<file path="src/rtl/decoder_3to8_stream_pkg.sv">
// Shared types for the index decoder stream.
// Holds the occupancy FSM encoding and default widths.
package decoder_3to8_stream_pkg;

  localparam int SEL_W_DEF = 3;
  localparam int CNT_W_DEF = 8;

  typedef enum logic [1:0] {
    ST_EMPTY = 2'd0,
    ST_ONE   = 2'd1,
    ST_TWO   = 2'd2
  } occ_e;

endpackage

</file>
<file path="src/rtl/stream_skid_buf.sv">
// Two-entry skid buffer (main + skid) with valid/ready on both sides.
// Ports: clk, rst_n, in_valid/in_ready/in_data, out_valid/out_ready/out_data.
module stream_skid_buf
  import decoder_3to8_stream_pkg::*;
#(
  parameter int DATA_W = 9
) (
  input  logic              clk,
  input  logic              rst_n,
  input  logic              in_valid,
  output logic              in_ready,
  input  logic [DATA_W-1:0] in_data,
  output logic              out_valid,
  input  logic              out_ready,
  output logic [DATA_W-1:0] out_data
);

  occ_e              state;
  occ_e              state_nx;
  logic [DATA_W-1:0] main_q;
  logic [DATA_W-1:0] skid_q;
  logic              load_main;
  logic              load_skid;
  logic              main_from_skid;
  logic              accept;
  logic              deliver;

  assign accept    = in_valid & in_ready;
  assign out_valid = (state != ST_EMPTY);
  assign deliver   = out_valid & out_ready;
  assign out_data  = main_q;

  always_comb begin
    state_nx       = state;
    load_main      = 1'b0;
    load_skid      = 1'b0;
    main_from_skid = 1'b0;
    unique case (state)
      ST_EMPTY: begin
        if (accept) begin
          state_nx  = ST_ONE;
          load_main = 1'b1;
        end
      end
      ST_ONE: begin
        if (accept && !deliver) begin
          state_nx  = ST_TWO;
          load_skid = 1'b1;
        end else if (deliver && !accept) begin
          state_nx = ST_EMPTY;
        end else if (accept && deliver) begin
          load_main = 1'b1;
        end
      end
      ST_TWO: begin
        // in_ready is low here, so only a deliver can happen
        if (deliver) begin
          state_nx       = ST_ONE;
          main_from_skid = 1'b1;
        end
      end
      default: state_nx = ST_EMPTY;
    endcase
  end

  always_ff @(posedge clk or negedge rst_n) begin
    if (!rst_n) begin
      state    <= ST_EMPTY;
      in_ready <= 1'b1;
      main_q   <= '0;
      skid_q   <= '0;
    end else begin
      state <= state_nx;
      // registered ready: no path from out_ready
      in_ready <= (state_nx != ST_TWO);
      if (load_main) begin
        main_q <= in_data;
      end else if (main_from_skid) begin
        main_q <= skid_q;
      end
      if (load_skid) begin
        skid_q <= in_data;
      end
    end
  end

endmodule

</file>
<file path="src/rtl/decoder_3to8_stream.sv">
// Registered index-to-one-hot decoder with valid/ready streams.
// Ports: in_* (idx, en), out_* (onehot, zero), dec_cnt, cnt_clr.
module decoder_3to8_stream
  import decoder_3to8_stream_pkg::*;
#(
  parameter int SEL_W = SEL_W_DEF,
  parameter int CNT_W = CNT_W_DEF
) (
  input  logic                   clk,
  input  logic                   rst_n,
  input  logic                   in_valid,
  output logic                   in_ready,
  input  logic [SEL_W-1:0]       in_idx,
  input  logic                   in_en,
  output logic                   out_valid,
  input  logic                   out_ready,
  output logic [(1<<SEL_W)-1:0]  out_onehot,
  output logic                   out_zero,
  output logic [CNT_W-1:0]       dec_cnt,
  input  logic                   cnt_clr
);

  localparam int OUT_W = 1 << SEL_W;
  localparam int DATA_W = OUT_W + 1;

  function automatic logic [OUT_W-1:0] decode(
    input logic [SEL_W-1:0] idx,
    input logic             en
  );
    logic [OUT_W-1:0] oh;
    oh = '0;
    if (en) begin
      oh[idx] = 1'b1;
    end
    return oh;
  endfunction

  logic [DATA_W-1:0] in_data;
  logic [DATA_W-1:0] out_data;
  logic              deliver_sel;

  // payload is {zero, onehot}, decoded once at accept time
  assign in_data    = {~in_en, decode(in_idx, in_en)};
  assign out_zero   = out_data[OUT_W];
  assign out_onehot = out_data[OUT_W-1:0];

  stream_skid_buf #(
    .DATA_W(DATA_W)
  ) u_skid (
    .clk      (clk),
    .rst_n    (rst_n),
    .in_valid (in_valid),
    .in_ready (in_ready),
    .in_data  (in_data),
    .out_valid(out_valid),
    .out_ready(out_ready),
    .out_data (out_data)
  );

  assign deliver_sel = out_valid & out_ready & ~out_zero;

  always_ff @(posedge clk or negedge rst_n) begin
    if (!rst_n) begin
      dec_cnt <= '0;
    end else if (cnt_clr) begin
      dec_cnt <= '0;
    end else if (deliver_sel && (dec_cnt != '1)) begin
      dec_cnt <= dec_cnt + CNT_W'(1);
    end
  end

endmodule

</file>
<file path="config.mk">
export PLATFORM = asap7
export DESIGN_NAME = decoder_3to8_stream
export DESIGN_NICKNAME = d
export VERILOG_FILES = /design/src/rtl/decoder_3to8_stream_pkg.sv /design/src/rtl/stream_skid_buf.sv /design/src/rtl/decoder_3to8_stream.sv
export SDC_FILE = /design/constraint.sdc
export NUM_CORES = 1
export LEC_CHECK = 0
export CORE_MARGIN = 1
export CORE_UTILIZATION = 61
export CORNER = TC
export CTS_BUF_LIST = BUFx8_ASAP7_75t_R
export DETAILED_ROUTE_END_ITERATION = 8
export DONT_BUFFER_PORTS = 1
export MAX_ROUTING_LAYER = M5
export PLACE_DENSITY = 0.79
export REMOVE_ABC_BUFFERS = 1
export SYNTH_ARGS = -nofsm -noshare
export SYNTH_HDL_FRONTEND = slang
export SYNTH_SLANG_ARGS = --single-unit
</file>
<file path="constraint.sdc">
# times in ps, capacitances in fF
create_clock -name clk -period 320 [get_ports clk]
set_input_delay 16 -clock clk [delete_from_list [all_inputs] [get_ports clk]]
set_output_delay 16 -clock clk [all_outputs]
set_load 5 [all_outputs]
</file>
<file path="asap7_excerpts/config.mk">
# From asap7/config.mk (excerpt)
# A value set with ?= is a default, which the design's own settings replace.
export DONT_USE_CELLS          = *x1p*_ASAP7* *xp*_ASAP7*
export DONT_USE_CELLS          += SDF* ICG*
export PLACE_DENSITY ?= 0.60
export MIN_ROUTING_LAYER       ?= M2
export MIN_CLK_ROUTING_LAYER   ?= M4
export MAX_ROUTING_LAYER       ?= M7
</file>
<file path="asap7_excerpts/tech.lef">
# From asap7/lef/asap7_tech_1x_201209.lef (excerpt)
LAYER M1
  TYPE ROUTING ;
  DIRECTION VERTICAL ;
  PITCH 0.036 ;
  WIDTH 0.018 ;
END M1
LAYER M2
  TYPE ROUTING ;
  DIRECTION HORIZONTAL ;
  WIDTH 0.018 ;
  PITCH 0.045 0.036 ;
END M2
LAYER M3
  TYPE ROUTING ;
  DIRECTION VERTICAL ;
  PITCH 0.036 ;
  WIDTH 0.018 ;
END M3
LAYER M4
  TYPE ROUTING ;
  DIRECTION HORIZONTAL ;
  PITCH 0.048 ;
  WIDTH 0.024 ;
END M4
LAYER M5
  TYPE ROUTING ;
  DIRECTION VERTICAL ;
  PITCH 0.048 ;
  WIDTH 0.024 ;
END M5
LAYER M6
  TYPE ROUTING ;
  DIRECTION HORIZONTAL ;
  PITCH 0.064 ;
  WIDTH 0.032 ;
END M6
LAYER M7
  TYPE ROUTING ;
  DIRECTION VERTICAL ;
  PITCH 0.064 ;
  WIDTH 0.032 ;
  TYPE ROUTING ;
  DIRECTION VERTICAL ;
END M7
# From asap7/lef/asap7sc7p5t_28_R_1x_220121a.lef (excerpt)
SITE asap7sc7p5t
  CLASS CORE ;
  SIZE 0.054 BY 0.270 ;
END asap7sc7p5t
</file>
<file path="asap7_excerpts/setRC.tcl">
# From asap7/setRC.tcl (excerpt)
# kohm/um and fF/um, for estimates until the routed wires are extracted.
set_layer_rc -layer M2 -resistance 4.62311E-02 -capacitance 1.84542E-01
set_layer_rc -layer M3 -resistance 3.63251E-02 -capacitance 1.53955E-01
set_layer_rc -layer M4 -resistance 2.03083E-02 -capacitance 1.89434E-01
set_layer_rc -layer M5 -resistance 1.93005E-02 -capacitance 1.71593E-01
set_layer_rc -layer M6 -resistance 1.18619E-02 -capacitance 1.76146E-01
set_layer_rc -layer M7 -resistance 1.25311E-02 -capacitance 1.47030E-01
set_wire_rc -signal -resistance 3.23151E-02 -capacitance 1.73323E-01
set_wire_rc -clock -resistance 5.13971E-02 -capacitance 1.44549E-01
</file>
<file path="asap7_excerpts/cells.lib">
/* An excerpt, not the whole library; the values are those that the flow read. Cells: for some kinds
   of gate, the type with the most total area after synthesis (run 1). It also covers part of the
   worst setup path after layout (run 1). Delay tables are given for some arcs of that path, cut to
   the rows and columns near its slews and loads. Where several tables fit an arc's edges, the
   slowest sets its delay; tables that set no delay on this path are left out. Further tables are
   examples, with their first few index points only. Units and nominal conditions, the same in each
   file, are given once. Other cells, attributes and tables are omitted. */
/* asap7/lib/NLDM/asap7sc7p5t_AO_RVT_TT_nldm_211120.lib.gz */
library (asap7sc7p5t_AO_RVT_TT_nldm_211120) {
  delay_model : table_lookup;
  capacitive_load_unit (1,ff);
  leakage_power_unit : "1pW";
  time_unit : "1ps";
  voltage_unit : "1V";
  nom_temperature : 25;
  nom_voltage : 0.7;
  operating_conditions (PVT_0P7V_25C) {
    process : 1;
    temperature : 25;
    voltage : 0.7;
  }
  lu_table_template (delay_template_7x7_x1) {
    variable_1 : input_net_transition;
    variable_2 : total_output_net_capacitance;
  }
  power_lut_template (power_template_7x7_x1) {
    variable_1 : input_transition_time;
    variable_2 : total_output_net_capacitance;
  }
  cell (AO21x1_ASAP7_75t_R) {
    area : 0.08748;
    pin (Y) {
      direction : output;
      function : "(A1 * A2) + (B)";
      max_capacitance : 46.08;
      timing () {
        related_pin : "A2";
        timing_sense : positive_unate;
        timing_type : combinational;
        cell_fall (delay_template_7x7_x1) {
          index_1 ("40, 80");
          index_2 ("0.72, 1.44");
          values ( \
            "28.2761, 31.4172", \
            "35.1346, 38.3814" \
          );
        }
      }
    }
    pin (A1) {
      direction : input;
      capacitance : 0.556025;
    }
    pin (A2) {
      direction : input;
      capacitance : 0.57002;
    }
    pin (B) {
      direction : input;
      capacitance : 0.570737;
    }
  }
  cell (AOI21x1_ASAP7_75t_R) {
    area : 0.11664;
    leakage_power () {
      value : 126.959;
    }
    pin (Y) {
      direction : output;
      function : "(!A1 * !B) + (!A2 * !B)";
      max_capacitance : 23.04;
      timing () {
        related_pin : "A2";
        timing_sense : negative_unate;
        timing_type : combinational;
        cell_rise (delay_template_7x7_x1) {
          index_1 ("5, 10, 20, 40");
          index_2 ("0.36, 0.72");
          values ( \
            "8.81627, 10.2534", \
            "10.205, 11.6247", \
            "12.4691, 14.1163", \
            "15.6743, 17.6764" \
          );
        }
      }
      internal_power () {
        related_pin : "B";
        when : "(!A1 * !A2)";
        rise_power (power_template_7x7_x1) {
          index_1 ("5, 10, 20");
          index_2 ("0.36, 0.72, 1.44");
          values ( \
            "0.253657, 0.257604, 0.26242", \
            "0.247912, 0.252821, 0.257262", \
            "0.24765, 0.247589, 0.24913" \
          );
        }
      }
    }
    pin (A1) {
      direction : input;
      capacitance : 1.11252;
    }
    pin (A2) {
      direction : input;
      capacitance : 0.963289;
    }
    pin (B) {
      direction : input;
      capacitance : 1.13437;
    }
  }
}
/* asap7/lib/NLDM/asap7sc7p5t_INVBUF_RVT_TT_nldm_220122.lib.gz */
library (asap7sc7p5t_INVBUF_RVT_TT_nldm_211120) {
  lu_table_template (delay_template_7x7_x1) {
    variable_1 : input_net_transition;
    variable_2 : total_output_net_capacitance;
  }
  cell (BUFx2_ASAP7_75t_R) {
    area : 0.0729;
    pin (Y) {
      direction : output;
      function : "A";
      max_capacitance : 92.16;
      timing () {
        related_pin : "A";
        timing_sense : positive_unate;
        timing_type : combinational;
        cell_rise (delay_template_7x7_x1) {
          index_1 ("10, 20");
          index_2 ("1.44, 2.88, 5.76");
          values ( \
            "18.9382, 22.2233, 28.3809", \
            "22.2077, 25.515, 31.5351" \
          );
        }
      }
    }
    pin (A) {
      direction : input;
      capacitance : 0.534279;
    }
  }
  cell (INVx1_ASAP7_75t_R) {
    area : 0.04374;
    leakage_power () {
      value : 51.1588;
    }
    pin (Y) {
      direction : output;
      function : "!A";
      max_capacitance : 46.08;
    }
    pin (A) {
      direction : input;
      capacitance : 0.619928;
    }
  }
}
/* asap7/lib/NLDM/asap7sc7p5t_OA_RVT_TT_nldm_211120.lib.gz */
library (asap7sc7p5t_OA_RVT_TT_nldm_211120) {
  lu_table_template (delay_template_7x7_x1) {
    variable_1 : input_net_transition;
    variable_2 : total_output_net_capacitance;
  }
  cell (OA211x2_ASAP7_75t_R) {
    area : 0.11664;
    pin (Y) {
      direction : output;
      function : "(A1 * B * C) + (A2 * B * C)";
      max_capacitance : 92.16;
      timing () {
        related_pin : "C";
        timing_sense : positive_unate;
        timing_type : combinational;
        when : "(A1 * !A2 * B)";
        cell_fall (delay_template_7x7_x1) {
          index_1 ("20, 40, 80, 160");
          index_2 ("5.76, 11.52");
          values ( \
            "52.5619, 63.5739", \
            "60.2321, 71.2397", \
            "74.6083, 85.6907", \
            "97.8041, 109.314" \
          );
        }
      }
    }
    pin (A1) {
      direction : input;
      capacitance : 0.488092;
    }
    pin (A2) {
      direction : input;
      capacitance : 0.516908;
    }
    pin (B) {
      direction : input;
      capacitance : 0.393812;
    }
    pin (C) {
      direction : input;
      capacitance : 0.404454;
    }
  }
  cell (OAI21x1_ASAP7_75t_R) {
    area : 0.11664;
    leakage_power () {
      value : 140.085;
    }
    pin (Y) {
      direction : output;
      function : "(!A1 * !A2) + (!B)";
      max_capacitance : 46.08;
    }
    pin (A1) {
      direction : input;
      capacitance : 1.1124;
    }
    pin (A2) {
      direction : input;
      capacitance : 0.952497;
    }
    pin (B) {
      direction : input;
      capacitance : 1.25069;
    }
  }
}
/* asap7/lib/NLDM/asap7sc7p5t_SEQ_RVT_TT_nldm_220123.lib */
library (asap7sc7p5t_SEQ_RVT_TT_nldm_220123) {
  lu_table_template (delay_template_7x7) {
    variable_1 : input_net_transition;
    variable_2 : total_output_net_capacitance;
  }
  power_lut_template (passive_power_template_7x1) {
    variable_1 : input_transition_time;
  }
  cell (DFFASRHQNx1_ASAP7_75t_R) {
    area : 0.37908;
    leakage_power () {
      value : 288.555;
    }
    pin (QN) {
      direction : output;
      function : "IQN";
      max_capacitance : 46.08;
      timing () {
        related_pin : "CLK";
        timing_sense : non_unate;
        timing_type : rising_edge;
        cell_rise (delay_template_7x7) {
          index_1 ("10, 20");
          index_2 ("1.44, 2.88, 5.76");
          values ( \
            "58.1956, 66.7304, 80.8384", \
            "61.5683, 70.0939, 84.197" \
          );
        }
      }
    }
    pin (CLK) {
      direction : input;
      capacitance : 0.462899;
      internal_power () {
        when : "(!D * !RESETN * !SETN * !QN)";
        rise_power (passive_power_template_7x1) {
          index_1 ("5, 10");
          values ( \
            "0.267014, 0.264108" \
          );
        }
      }
    }
    pin (D) {
      direction : input;
      capacitance : 0.561679;
    }
    pin (RESETN) {
      direction : input;
      capacitance : 0.73979;
    }
    pin (SETN) {
      direction : input;
      capacitance : 1.07945;
    }
    ff (IQN,IQNN) {
      clear : "!SETN";
      clocked_on : "CLK";
      next_state : "!D";
      preset : "!RESETN";
    }
  }
}
/* asap7/lib/NLDM/asap7sc7p5t_SIMPLE_RVT_TT_nldm_211120.lib.gz */
library (asap7sc7p5t_SIMPLE_RVT_TT_nldm_211120) {
  lu_table_template (delay_template_7x7_x1) {
    variable_1 : input_net_transition;
    variable_2 : total_output_net_capacitance;
  }
  cell (NAND2x1_ASAP7_75t_R) {
    area : 0.08748;
    leakage_power () {
      value : 91.2355;
    }
    pin (Y) {
      direction : output;
      function : "(!A) + (!B)";
      max_capacitance : 46.08;
      timing () {
        related_pin : "B";
        timing_sense : negative_unate;
        timing_type : combinational;
        cell_fall (delay_template_7x7_x1) {
          index_1 ("20, 40, 80, 160");
          index_2 ("2.88, 5.76, 11.52");
          values ( \
            "17.7457, 25.9856, 42.3784", \
            "23.1671, 32.7547, 49.335", \
            "30.0204, 43.0511, 62.8081", \
            "38.4652, 56.308, 82.4591" \
          );
        }
      }
    }
    pin (A) {
      direction : input;
      capacitance : 0.990183;
    }
    pin (B) {
      direction : input;
      capacitance : 0.990331;
    }
  }
}
</file>
# Use of the excerpt's cells after synthesis (run 1)
# lib_cell n total_area_um2
set synth_cells_by_type {}
lappend synth_cells_by_type {DFFASRHQNx1 29 10.993}
lappend synth_cells_by_type {AOI21x1 13 1.516}
lappend synth_cells_by_type {INVx1 27 1.181}
lappend synth_cells_by_type {NAND2x1 10 0.875}
lappend synth_cells_by_type {OAI21x1 7 0.816}
lappend synth_cells_by_type {AO21x1 7 0.612}
lappend synth_cells_by_type {OA211x2 2 0.233}
lappend synth_cells_by_type {BUFx2 1 0.073}
lappend synth_cells_by_type {{types not in the excerpt (18)} 54 5.672}
lappend synth_cells_by_type {{all cells} 150 21.972}

# Cell delays on the worst setup path of the routed design (run 1)
# Loads are pin plus wire capacitance. Wire resistance can move a delay away from a plain table lookup.
dict set report layout_launch {
  path_kind {register to register}
  launch_clk_at_ps 45.9
}
# lib_cell pins edges wire_delay_in_ps input_slew_ps load_cap_fF arc_delay_ps t_out_ps
set layout_path_arcs {}
lappend layout_path_arcs {DFFASRHQNx1 {CLK -> QN} {rise -> rise} 0.0 13.1 4.07 73.4 119.3}
lappend layout_path_arcs {NAND2x1 {B -> Y} {rise -> fall} 0.4 50.9 6.80 38.4 158.2}
lappend layout_path_arcs {OA211x2 {C -> Y} {fall -> fall} 0.3 53.4 9.67 71.9 230.4}
lappend layout_path_arcs {AO21x1 {A2 -> Y} {fall -> fall} 0.7 45.5 1.04 30.6 261.7}
lappend layout_path_arcs {AOI21x1 {A2 -> Y} {fall -> rise} 0.1 12.8 0.67 12.1 273.9}
lappend layout_path_arcs {BUFx2 {A -> Y} {rise -> rise} 0.1 16.0 0.68 19.1 293.1}
dict set report layout_path_end {
  arrival_ps 293.1
  t_required_ps 349.2
  path_slack_ps 56.1
}

==> flow_metrics.py, run 1 <==
metrics = {
    "power": {
        "swShare": 0.3872,
        "pwr-share-seq": 0.394,
        "p_per_area_nw_per_um2": 16050,
        "internal_power_mw": 0.2586,
        "p_clk_frac": 0.267,
        "combPwrFrac": 0.339,
        "power_switching_mw": 0.1634,
        "total_power_mw": 0.4219,
        "leakagePower_nw": 16.72,
        "ir_drop_v": 0.004581,
    },
    "floorplanning": {
        "chipWidth_um": 8.001,
        "die-area_um2": 64.02,
        "initial_utilization": 0.6524,
        "rows": 21,
        "io_pins": 28,
        "core-area_um2": 33.68,
        "die_y_um": 8.001,
    },
    "cells_and_area": {
        "area.sequential_um2": 10.99,
        "nets": 204,
        "multiInputGateArea_um2": 9.317,
        "final_cell_area_um2": 26.29,
        "stdcell_count": 238,
        "fillerInstances": 165,
        "synthToLayoutAreaGrowth_pct": 19.64,
        "drive_gt1_frac": 0.2347,
        "utilization": 0.7805,
        "antennaDiodeCount": 0,
    },
    "placement": {
        "dp_cells": 217,
        "place_ws_ps": 60.31,
        "dpl-instance-area_um2": 24.06,
        "dp_hpwl_um": 279.6,
        "place_congestion": 0.5258,
        "io_buffers": 0,
    },
    "synthesis": {
        "netlist_area_um2": 21.97,
        "synth_cell_types": 26,
        "synthesis.instances": 150,
        "synth_comb_area_leader": "compound AO/OA/AOI/OAI gates",
        "yosys_warnings": 1,
        "synth-xor-area-share": 0.007299,
        "yosys.area_share.simple": 0.2044,
        "synth_seq_area_share": 0.5003,
        "synth-compound-area-share": 0.2123,
        "ys_seq_elements": 29,
        "avgSynthCellArea_um2": 0.1465,
        "synth_fa_ha_area_frac": 0,
    },
    "setup_path": {
        "cp.arrival_ps": 293,
        "r2r_start": "u_skid.state[0]",
        "r2r-end": "dec_cnt[5]",
        "critPathBufInv": 1,
        "crit_path_end_kind": "register",
        "worst_ep_required_time_ps": 349,
        "path_class": "reg -> reg",
        "r2r_slack_ps": 56,
        "path_max_fanout": 11,
        "cpPeakStageDelay_ps": 73,
        "worst_setup_path_start_kind": "register",
        "r2r_cells": 5,
        "crit_chain": "NAND2x1, OA211x2, AO21x1, AOI21x1, BUFx2",
        "cp_slowest_cell": "DFFASRHQNx1",
        "critical_path.top_delay_family": "compound AO/OA/AOI/OAI gates",
    },
    "route": {
        "wl_m2_um": 134,
        "wirelength_um": 376,
        "firstDrtPassIters": 4,
        "post_drt_wl_per_cell_um": 1.580,
        "vias_per_cell": 6.298,
        "drtIter0Drc": 31,
        "wl_m3_um": 185,
        "drcViolationCount": 0,
        "wl_m4_um": 37,
        "num_vias": 1499,
        "antenna_left": 0,
    },
    "clock_network": {
        "path_clk_slew_ps": 13,
        "numClockSinks": 29,
        "cts_htree_levels": 2,
        "post_cts_resized": 0,
        "hold_buffers": 13,
        "cts_setup_buffers": 0,
        "cts_tree": "done",
        "clock_latency_ps": 46,
        "cts_buffers": 5,
        "clk_path_buf_depth": 2,
        "root_buffer": "BUFx8",
    },
    "timing": {
        "holdWs_ps": 1.883,
        "setup_viol": 0,
        "finalWorstSetupSlack_ps": 56.13,
        "min_period_ps": 263.9,
        "rsz0062_at_grt": "false",
        "tns_ps": 0,
        "skew_ps": 1.562,
        "finalHoldViolations": 0,
        "min_period_over_period": 0.8246,
        "max_freq_mhz": 3790,
        "maxSlewHeadroom": 0.6128,
        "worstMarginPinSlew_ps": 123.9,
        "drv_slew": 0,
    },
    "flow_run": {
        "drv_cap": 0,
    },
    "global_route": {
        "grt_max_degree": 30,
        "first_global_vias": 1365,
        "grt_pass1_wl_um": 640,
        "grt_use_total": 0.1012,
        "gr-total-overflow": 0,
    },
    "status": {
        "status": "finished clean",
    },
    "worst_hold_path": {
        "hp-start": "cnt_clr",
        "min_path_type": "in -> reg",
        "holdPathStages": 3,
        "hold_end": "dec_cnt[7]",
    },
}
routing by layer:
layer	track usage	vias to the layer above	part of all wire
M1	-	564	-
M2	0.1709	803	0.36
M3	0.1550	108	0.49
M4	0.02577	24	0.098
M5	0.02962	0	0.048
M6	-	0	0
M7	-	-	0
logic make-up after synthesis:
kind of cell	count (synthesis)
and+or+nand+nor	47
AOI/OAI and AO/OA	41
buffers and inverters	31
DFF	29
xor gates and xnor gates	1
other	1
layout make-up:
type                            instances  area share
Sequential cell                        29      0.4182
Tap cell                               42     0.04659
Clock buffer                            7     0.04659
Multi-Input combinational cell         89      0.3544
Clock inverter                          1    0.002219
Inverter                               28     0.04770
Tie cell                               29     0.04825
Timing Repair Buffer                   13     0.03605
power groups by stage:
stage / clock network [mW] / logic (mW) / registers [mW]
floorplan: 0 / 0.128 / 0.165
global placement: 0 / 0.136 / 0.167
detailed placement: 0 / 0.138 / 0.169
CTS: 0.114 / 0.144 / 0.167
global route: 0.117 / 0.150 / 0.169
finish: 0.112 / 0.143 / 0.166
cells in the final DEF, fill, tap and decap left out, types with 2 or more instances in the layout:
master and instances:
AO21x1 7, OAI21x1 7, OR4x1 8, TIEHIx1 29, NAND2x1 10, INVx1 27, AO22x1 9, AND2x2 4
DFFASRHQNx1 29, NOR2x1 2, OR3x1 5, OA21x2 3, BUFx8 7, BUFx2 13, OR2x2 8, AND3x2 4
OA211x2 2, AOI21x1 13
worst max-delay path by stage:
stage                          from          endpoint  slack (ps)  cells after the start
global placement    u_skid.state[0]  u_skid.skid_q[0]          66                      4
floorplan           u_skid.state[0]  u_skid.skid_q[0]          76                      4
detailed placement  u_skid.state[0]  u_skid.skid_q[0]          60                      4
finish              u_skid.state[0]        dec_cnt[5]          56                      5
global route        u_skid.state[0]        dec_cnt[5]          50                      5
CTS                 u_skid.state[0]        dec_cnt[5]          56                      5
registers in the layout (all words and copies together) (netlist names):
signal and count:
u_skid.skid_q 9, dec_cnt 8, u_skid.out_data 9, u_skid.state 2, u_skid.in_ready 1
synth_stat cells:
library cell  instances  share of area
AND3x2                4          0.019
XNOR2x2               1         0.0073
AO21x1                7          0.028
TIEHIx1               1         0.0020
NOR3x1                1         0.0073
AND2x2                4          0.016
AND4x1                1         0.0046
OR3x1                 5          0.020
AND4x2                1         0.0053
OR5x1                 1         0.0053
AO22x1                9          0.054
NAND2x1              10          0.040
INVx1                27          0.054
AND3x1                1         0.0040
DFFASRHQNx1          29           0.50
OAI21x1               7          0.037
AOI21x1              13          0.069
OA211x2               2          0.011
INVx3                 1         0.0033
OR2x2                 8          0.032
NOR2x1                2         0.0080
BUFx6f                2          0.013
BUFx2                 1         0.0033
OR4x1                 8          0.037
OA21x2                3          0.014
NOR2x2                1         0.0066
tightest hold or removal path: stages:
cell     delay [ps]
BUFx2            13
BUFx2            21
AOI21x1          10
Power figures use the tool's default switching activity.
==> run 2, diff against run 1 <==
- CORE_UTILIZATION: 61 -> 58
- clock period: 320 -> 220 ps (I/O delays scaled with it)
==> run 2 against run 1 <==
  * The run now ends with negative setup slack unresolved
  * Clock skew increased by 0.29 ps
  * Setup slack worse by 61 ps
  * Non-clock buffer count rose by 29
  * Cell area is 11% higher
  * First-iteration DRC count decreased by 9.7%
  * Total power rose by 55%
  * Clock power rose by 46%
  * Global-route usage rose by 0.61 points
  * Register-to-register slack worse by 61 ps
  * Critical path depth is 1 lower
  * Critical path type unchanged
  * Critical endpoint is now dec_cnt[6]
  * Largest cell class unchanged
  * Largest power group is now combinational logic
==> flow_metrics.py, run 2 (synthesis results as in run 1) <==
metrics = {
    "power": {
        "p_per_area_nw_per_um2": 22460,
        "leakagePower_nw": 22.09,
        "total_power_mw": 0.6527,
        "ir_drop_v": 0.006943,
    },
    "timing": {
        "min_period_over_period": 1.021,
        "max_freq_mhz": 4451,
        "worstMarginPinSlew_ps": 123.2,
        "rsz0062_at_grt": "true",
        "tns_ps": -5.528,
        "holdWs_ps": 1.663,
        "finalHoldViolations": 0,
        "min_period_ps": 224.7,
        "skew_ps": 1.853,
        "maxSlewHeadroom": 0.6151,
        "finalWorstSetupSlack_ps": -4.693,
        "setup_viol": 5,
        "drv_slew": 0,
    },
    "setup_path": {
        "worst_ep_required_time_ps": 260,
        "path_max_fanout": 3,
        "crit_path_end_kind": "register",
        "worst_setup_path_start_kind": "register",
        "r2r_cells": 4,
        "cp.arrival_ps": 264,
        "path_class": "reg -> reg",
    },
    "route": {
        "antenna_left": 0,
        "wl_m4_um": 45,
        "post_drt_wl_per_cell_um": 1.541,
        "wl_m3_um": 211,
        "drtIter0Drc": 28,
        "wl_m2_um": 143,
        "vias_per_cell": 6.030,
        "drcViolationCount": 0,
        "firstDrtPassIters": 2,
        "wirelength_um": 416,
        "num_vias": 1628,
    },
    "clock_network": {
        "clock_latency_ps": 46,
        "root_buffer": "BUFx8",
        "cts_htree_levels": 2,
        "numClockSinks": 29,
        "cts_buffers": 5,
        "clk_path_buf_depth": 2,
        "path_clk_slew_ps": 13,
        "cts_tree": "done",
    },
    "worst_hold_path": {
        "min_path_type": "in -> reg",
        "holdPathStages": 4,
    },
    "floorplanning": {
        "die_y_um": 8.154,
        "die-area_um2": 66.49,
        "core-area_um2": 36.25,
        "chipWidth_um": 8.154,
        "io_pins": 28,
        "initial_utilization": 0.6062,
        "rows": 22,
    },
    "placement": {
        "place_ws_ps": -9.367,
        "io_buffers": 0,
        "dp_hpwl_um": 296.9,
        "place_congestion": 0.5587,
    },
    "cells_and_area": {
        "antennaDiodeCount": 0,
        "synthToLayoutAreaGrowth_pct": 32.25,
        "utilization": 0.8017,
        "drive_gt1_frac": 0.3407,
        "nets": 234,
        "final_cell_mix": "29 x DFFASRHQNx1, 29 x TIEHIx1, 27 x BUFx3, 26 x INVx1, 14 x BUFx2",
    },
    "flow_run": {
        "drv_cap": 0,
    },
    "status": {
        "status": "finished with violations",
        "violations": "negative setup slack",
    },
    "global_route": {
        "grt_pass1_wl_um": 698,
        "grt_use_total": 0.1073,
        "grt_max_degree": 30,
        "gr-total-overflow": 0,
        "first_global_vias": 1561,
    },
}
## run 2: path summary, 6_finish.rpt
| path | startpoint | to | slack [ps] |
|---|---|---|---|
| max reg2reg | dec_cnt[4] | dec_cnt[6] | -5 |
| max | dec_cnt[4] | dec_cnt[6] | -5 |
| min in group asynchronous | rst_n | u_skid.skid_q[7] | 2 |
| min | in_idx[2] | u_skid.out_data[7] | 2 |
| min reg2reg | u_skid.skid_q[5] | u_skid.skid_q[5] | 55 |
| max in group asynchronous | rst_n | u_skid.in_ready | 160 |
## run 2: metrics by stage
| step | area [um2] | std cells |
|---|---|---|
| after floorplan | 22.83 | 175 |
| after global placement | 26.36 | 244 |
| after detailed placement | 26.36 | 244 |
| after CTS | 29.04 | 270 |
| after global routing | 29.06 | 270 |
| final | 29.06 | 270 |
## run 2: layout make-up
| cell class | instances | area, um2 |
|---|---|---|
| repair buffers | 42 | 3.528 |
| inverters | 28 | 1.268 |
| clock inverters | 1 | 0.05832 |
| multi-input cells | 90 | 9.433 |
| fillers | 159 | 7.188 |
| tie cells | 29 | 1.268 |
| well taps | 44 | 1.283 |
| flip-flops and latches | 29 | 10.99 |
| clock buffers | 7 | 1.225 |
## run 2: report_power, final
group | switching (mW) | internal [mW]
logic | 0.156 | 0.0966
clock network | 0.0547 | 0.108
registers | 0.0355 | 0.201
total | 0.247 | 0.406
## run 2: critical path: stages (launching register included)
cell and delay, ps:
DFFASRHQNx1 66, OR5x1 56, OR2x2 29, OR3x1 33
OA211x2 34
## run 2: metal layers
| metal | up-vias | GRT usage | share of wire |
|---|---|---|---|
| M2 | 865 | 0.1753 | 0.34 |
| M1 | 627 | - | - |
| M4 | 21 | 0.02910 | 0.11 |
| M5 | 0 | 0.02859 | 0.036 |
| M6 | 0 | - | 0 |
| M7 | - | - | 0 |
| M3 | 115 | 0.1693 | 0.51 |
## run 2: what timing repair did
action	in CTS	in global routing
setup buffers	3	0
endpoints found under the hold margin	55	0
pin swaps	7	1
endpoints found under the setup margin	7	9
cloned	1	0
resized for setup	0	1
hold buffers	14	0
==> run 3, diff against run 2 <==
- SYNTH_HIERARCHICAL: unset -> 1
- SYNTH_MINIMUM_KEEP_SIZE: unset -> 0
==> run 3 against run 2 <==
  * The flow finishes with violations (negative hold slack, negative setup slack)
  * Cell area up 3.2%
  * Largest cell class unchanged
  * Clock power shrank 12%
  * Critical path depth is 1 higher
  * Via count is 14% higher
==> flow_metrics.py, run 3 <==
metrics = {
    "status": {
        "status": "finished with violations",
        "violations": "negative hold slack, negative setup slack",
    },
    "setup_path": {
        "critical_path.top_delay_family": "simple AND/OR/NAND/NOR gates",
        "path_class": "reg -> reg",
        "r2r_slack_ps": -7,
        "cp_slowest_cell": "DFFASRHQNx1",
        "critPathBufInv": 1,
        "crit_path_end_kind": "register",
        "cpPeakStageDelay_ps": 67,
        "worst_ep_required_time_ps": 250,
        "r2r-end": "u_skid/skid_q[6]",
        "path_max_fanout": 8,
        "cp.arrival_ps": 257,
        "r2r_cells": 5,
        "crit_chain": "OR2x2, OR4x1, BUFx6f, NAND2x1, OA21x2",
        "r2r_start": "u_skid/state[0]",
        "worst_setup_path_start_kind": "register",
    },
    "clock_network": {
        "clock_latency_ps": 46,
        "numClockSinks": 29,
        "path_clk_slew_ps": 14,
        "cts_htree_levels": 2,
        "clk_path_buf_depth": 2,
        "cts_buffers": 5,
        "root_buffer": "BUFx8",
        "cts_tree": "done",
    },
    "synthesis": {
        "synthesis.instances": 162,
        "netlist_area_um2": 23.65,
        "avgSynthCellArea_um2": 0.1460,
        "synth_cell_types": 26,
        "synth.top_cell.area_share": 0.4649,
        "synthTopCellsByArea": "DFFASRHQNx1 46%, AOI211x1 6.7%, NAND2x1 5.2%",
        "async_reset_ff_frac": 1.000,
        "synth_area_leader_cell": "DFFASRHQNx1",
        "yosys_warnings": 33,
        "yosys-top-cells-count": "29 x DFFASRHQNx1, 24 x INVx1, 14 x NAND2x1, 12 x AO21x1, 11 x AND4x1",
        "synth_seq_area_share": 0.4649,
        "synth_top_flop_cell": "DFFASRHQNx1",
        "ys_seq_elements": 29,
        "synth.most_common_cell": "DFFASRHQNx1",
    },
    "route": {
        "post_drt_wl_per_cell_um": 1.768,
        "wl_m4_um": 66,
        "wl_m2_um": 170,
        "antenna_left": 0,
        "firstDrtPassIters": 4,
        "wl_m3_um": 231,
        "vias_per_cell": 6.703,
        "wirelength_um": 488,
        "num_vias": 1850,
        "drcViolationCount": 0,
        "drtIter0Drc": 59,
    },
    "cells_and_area": {
        "drive_gt1_frac": 0.3348,
        "stdcell_count": 276,
        "antennaDiodeCount": 0,
        "nets": 238,
        "final_cell_mix": "29 x DFFASRHQNx1, 29 x TIEHIx1, 24 x INVx1, 21 x BUFx3, 14 x BUFx2",
        "synthToLayoutAreaGrowth_pct": 26.82,
        "fillerInstances": 189,
    },
    "global_route": {
        "grt_use_total": 0.1185,
        "first_global_vias": 1685,
        "gr-total-overflow": 0,
        "grt_pass1_wl_um": 788,
        "grt_max_degree": 30,
    },
    "timing": {
        "rsz0062_at_grt": "true",
        "skew_ps": 2.025,
        "holdWs_ps": -2.419,
        "drv_slew": 0,
        "worstMarginPinSlew_ps": 129.1,
        "finalHoldViolations": 2,
        "min_period_over_period": 1.031,
        "setup_viol": 9,
        "min_period_ps": 226.7,
        "finalWorstSetupSlack_ps": -6.743,
        "maxSlewHeadroom": 0.5967,
        "max_freq_mhz": 4410,
    },
    "floorplanning": {
        "core-area_um2": 39.23,
        "chipWidth_um": 8.385,
        "die-area_um2": 70.31,
        "die_y_um": 8.385,
        "io_pins": 28,
        "initial_utilization": 0.6028,
        "rows": 23,
    },
    "flow_run": {
        "drv_cap": 0,
    },
    "placement": {
        "place_congestion": 0.5325,
        "io_buffers": 0,
        "place_ws_ps": -4.217,
        "dp_cells": 249,
        "dp_hpwl_um": 309.2,
    },
    "power": {
        "total_power_mw": 0.6756,
        "ir_drop_v": 0.007416,
        "p_per_area_nw_per_um2": 22530,
        "leakagePower_nw": 22.67,
    },
    "worst_hold_path": {
        "min_path_type": "in -> async",
    },
}
run 3: routing by layer:
metal	up-vias	track usage	share of wire
M1	664	-	-
M2	1001	0.2080	0.35
M3	160	0.1729	0.47
M4	25	0.03121	0.14
M5	0	0.03592	0.041
M6	0	-	0
M7	-	-	0
run 3: kinds of logic after synthesis:
group           share of synthesized area
compound gates                     0.2182
other cells                      0.003699
buf+inv                           0.09309
flops                              0.4649
simple gates                       0.2201
run 3: worst max-delay path by stage:
| stage | from | to | slack, ps | cells after the start |
|---|---|---|---|---|
| 2_1_floorplan | u_skid/state[0] | u_skid/skid_q[0] | -79 | 4 |
| 3_3_place_gp | u_skid/state[0] | dec_cnt[3] | -1 | 5 |
| 3_5_place_dp | u_skid/state[0] | dec_cnt[3] | -4 | 5 |
| 4_1_cts | u_skid/state[0] | u_skid/skid_q[8] | -5 | 5 |
| 5_1_grt | u_skid/state[0] | u_skid/skid_q[0] | -10 | 5 |
| 6_report | u_skid/state[0] | u_skid/skid_q[6] | -7 | 5 |
run 3: metrics by stage:
stage	TNS (ps)	cell area, um2	utilization
detailed placement	-19.48	27.21	0.6934
global placement	-1.310	27.21	0.6934
global route	-103.4	29.99	0.7644
floorplan	-1877	23.79	-
finish	-48.27	29.99	0.7644
CTS	-33.38	29.48	0.7514
run 3: repair_timing:
item                                    CTS  global route
hold endpoints to repair                 53             0
pin swaps                                 1             7
hold buffers                             14             0
gates resized for setup                   0             5
endpoints found under the setup margin   10            21
cloned                                    0             2
setup buffers                             2             1
run 3: area by class of cell:
cell class | instances | area (um2) | share of cell area
Multi-Input combinational cell | 98 | 10.56 | 0.3520
Clock inverter | 3 | 0.2041 | 0.006806
Inverter | 26 | 1.166 | 0.03889
Sequential cell | 29 | 10.99 | 0.3666
Timing Repair Buffer | 40 | 3.587 | 0.1196
Tie cell | 29 | 1.268 | 0.04229
Tap cell | 46 | 1.341 | 0.04473
Clock buffer | 5 | 0.8748 | 0.02917
run 3: report_power, final:
| part | internal, mW | switching (mW) | leakage, nW |
|---|---|---|---|
| Clock | 0.0818 | 0.0608 | 1.40 |
| Combinational | 0.126 | 0.163 | 16.6 |
| Sequential | 0.205 | 0.0388 | 4.69 |
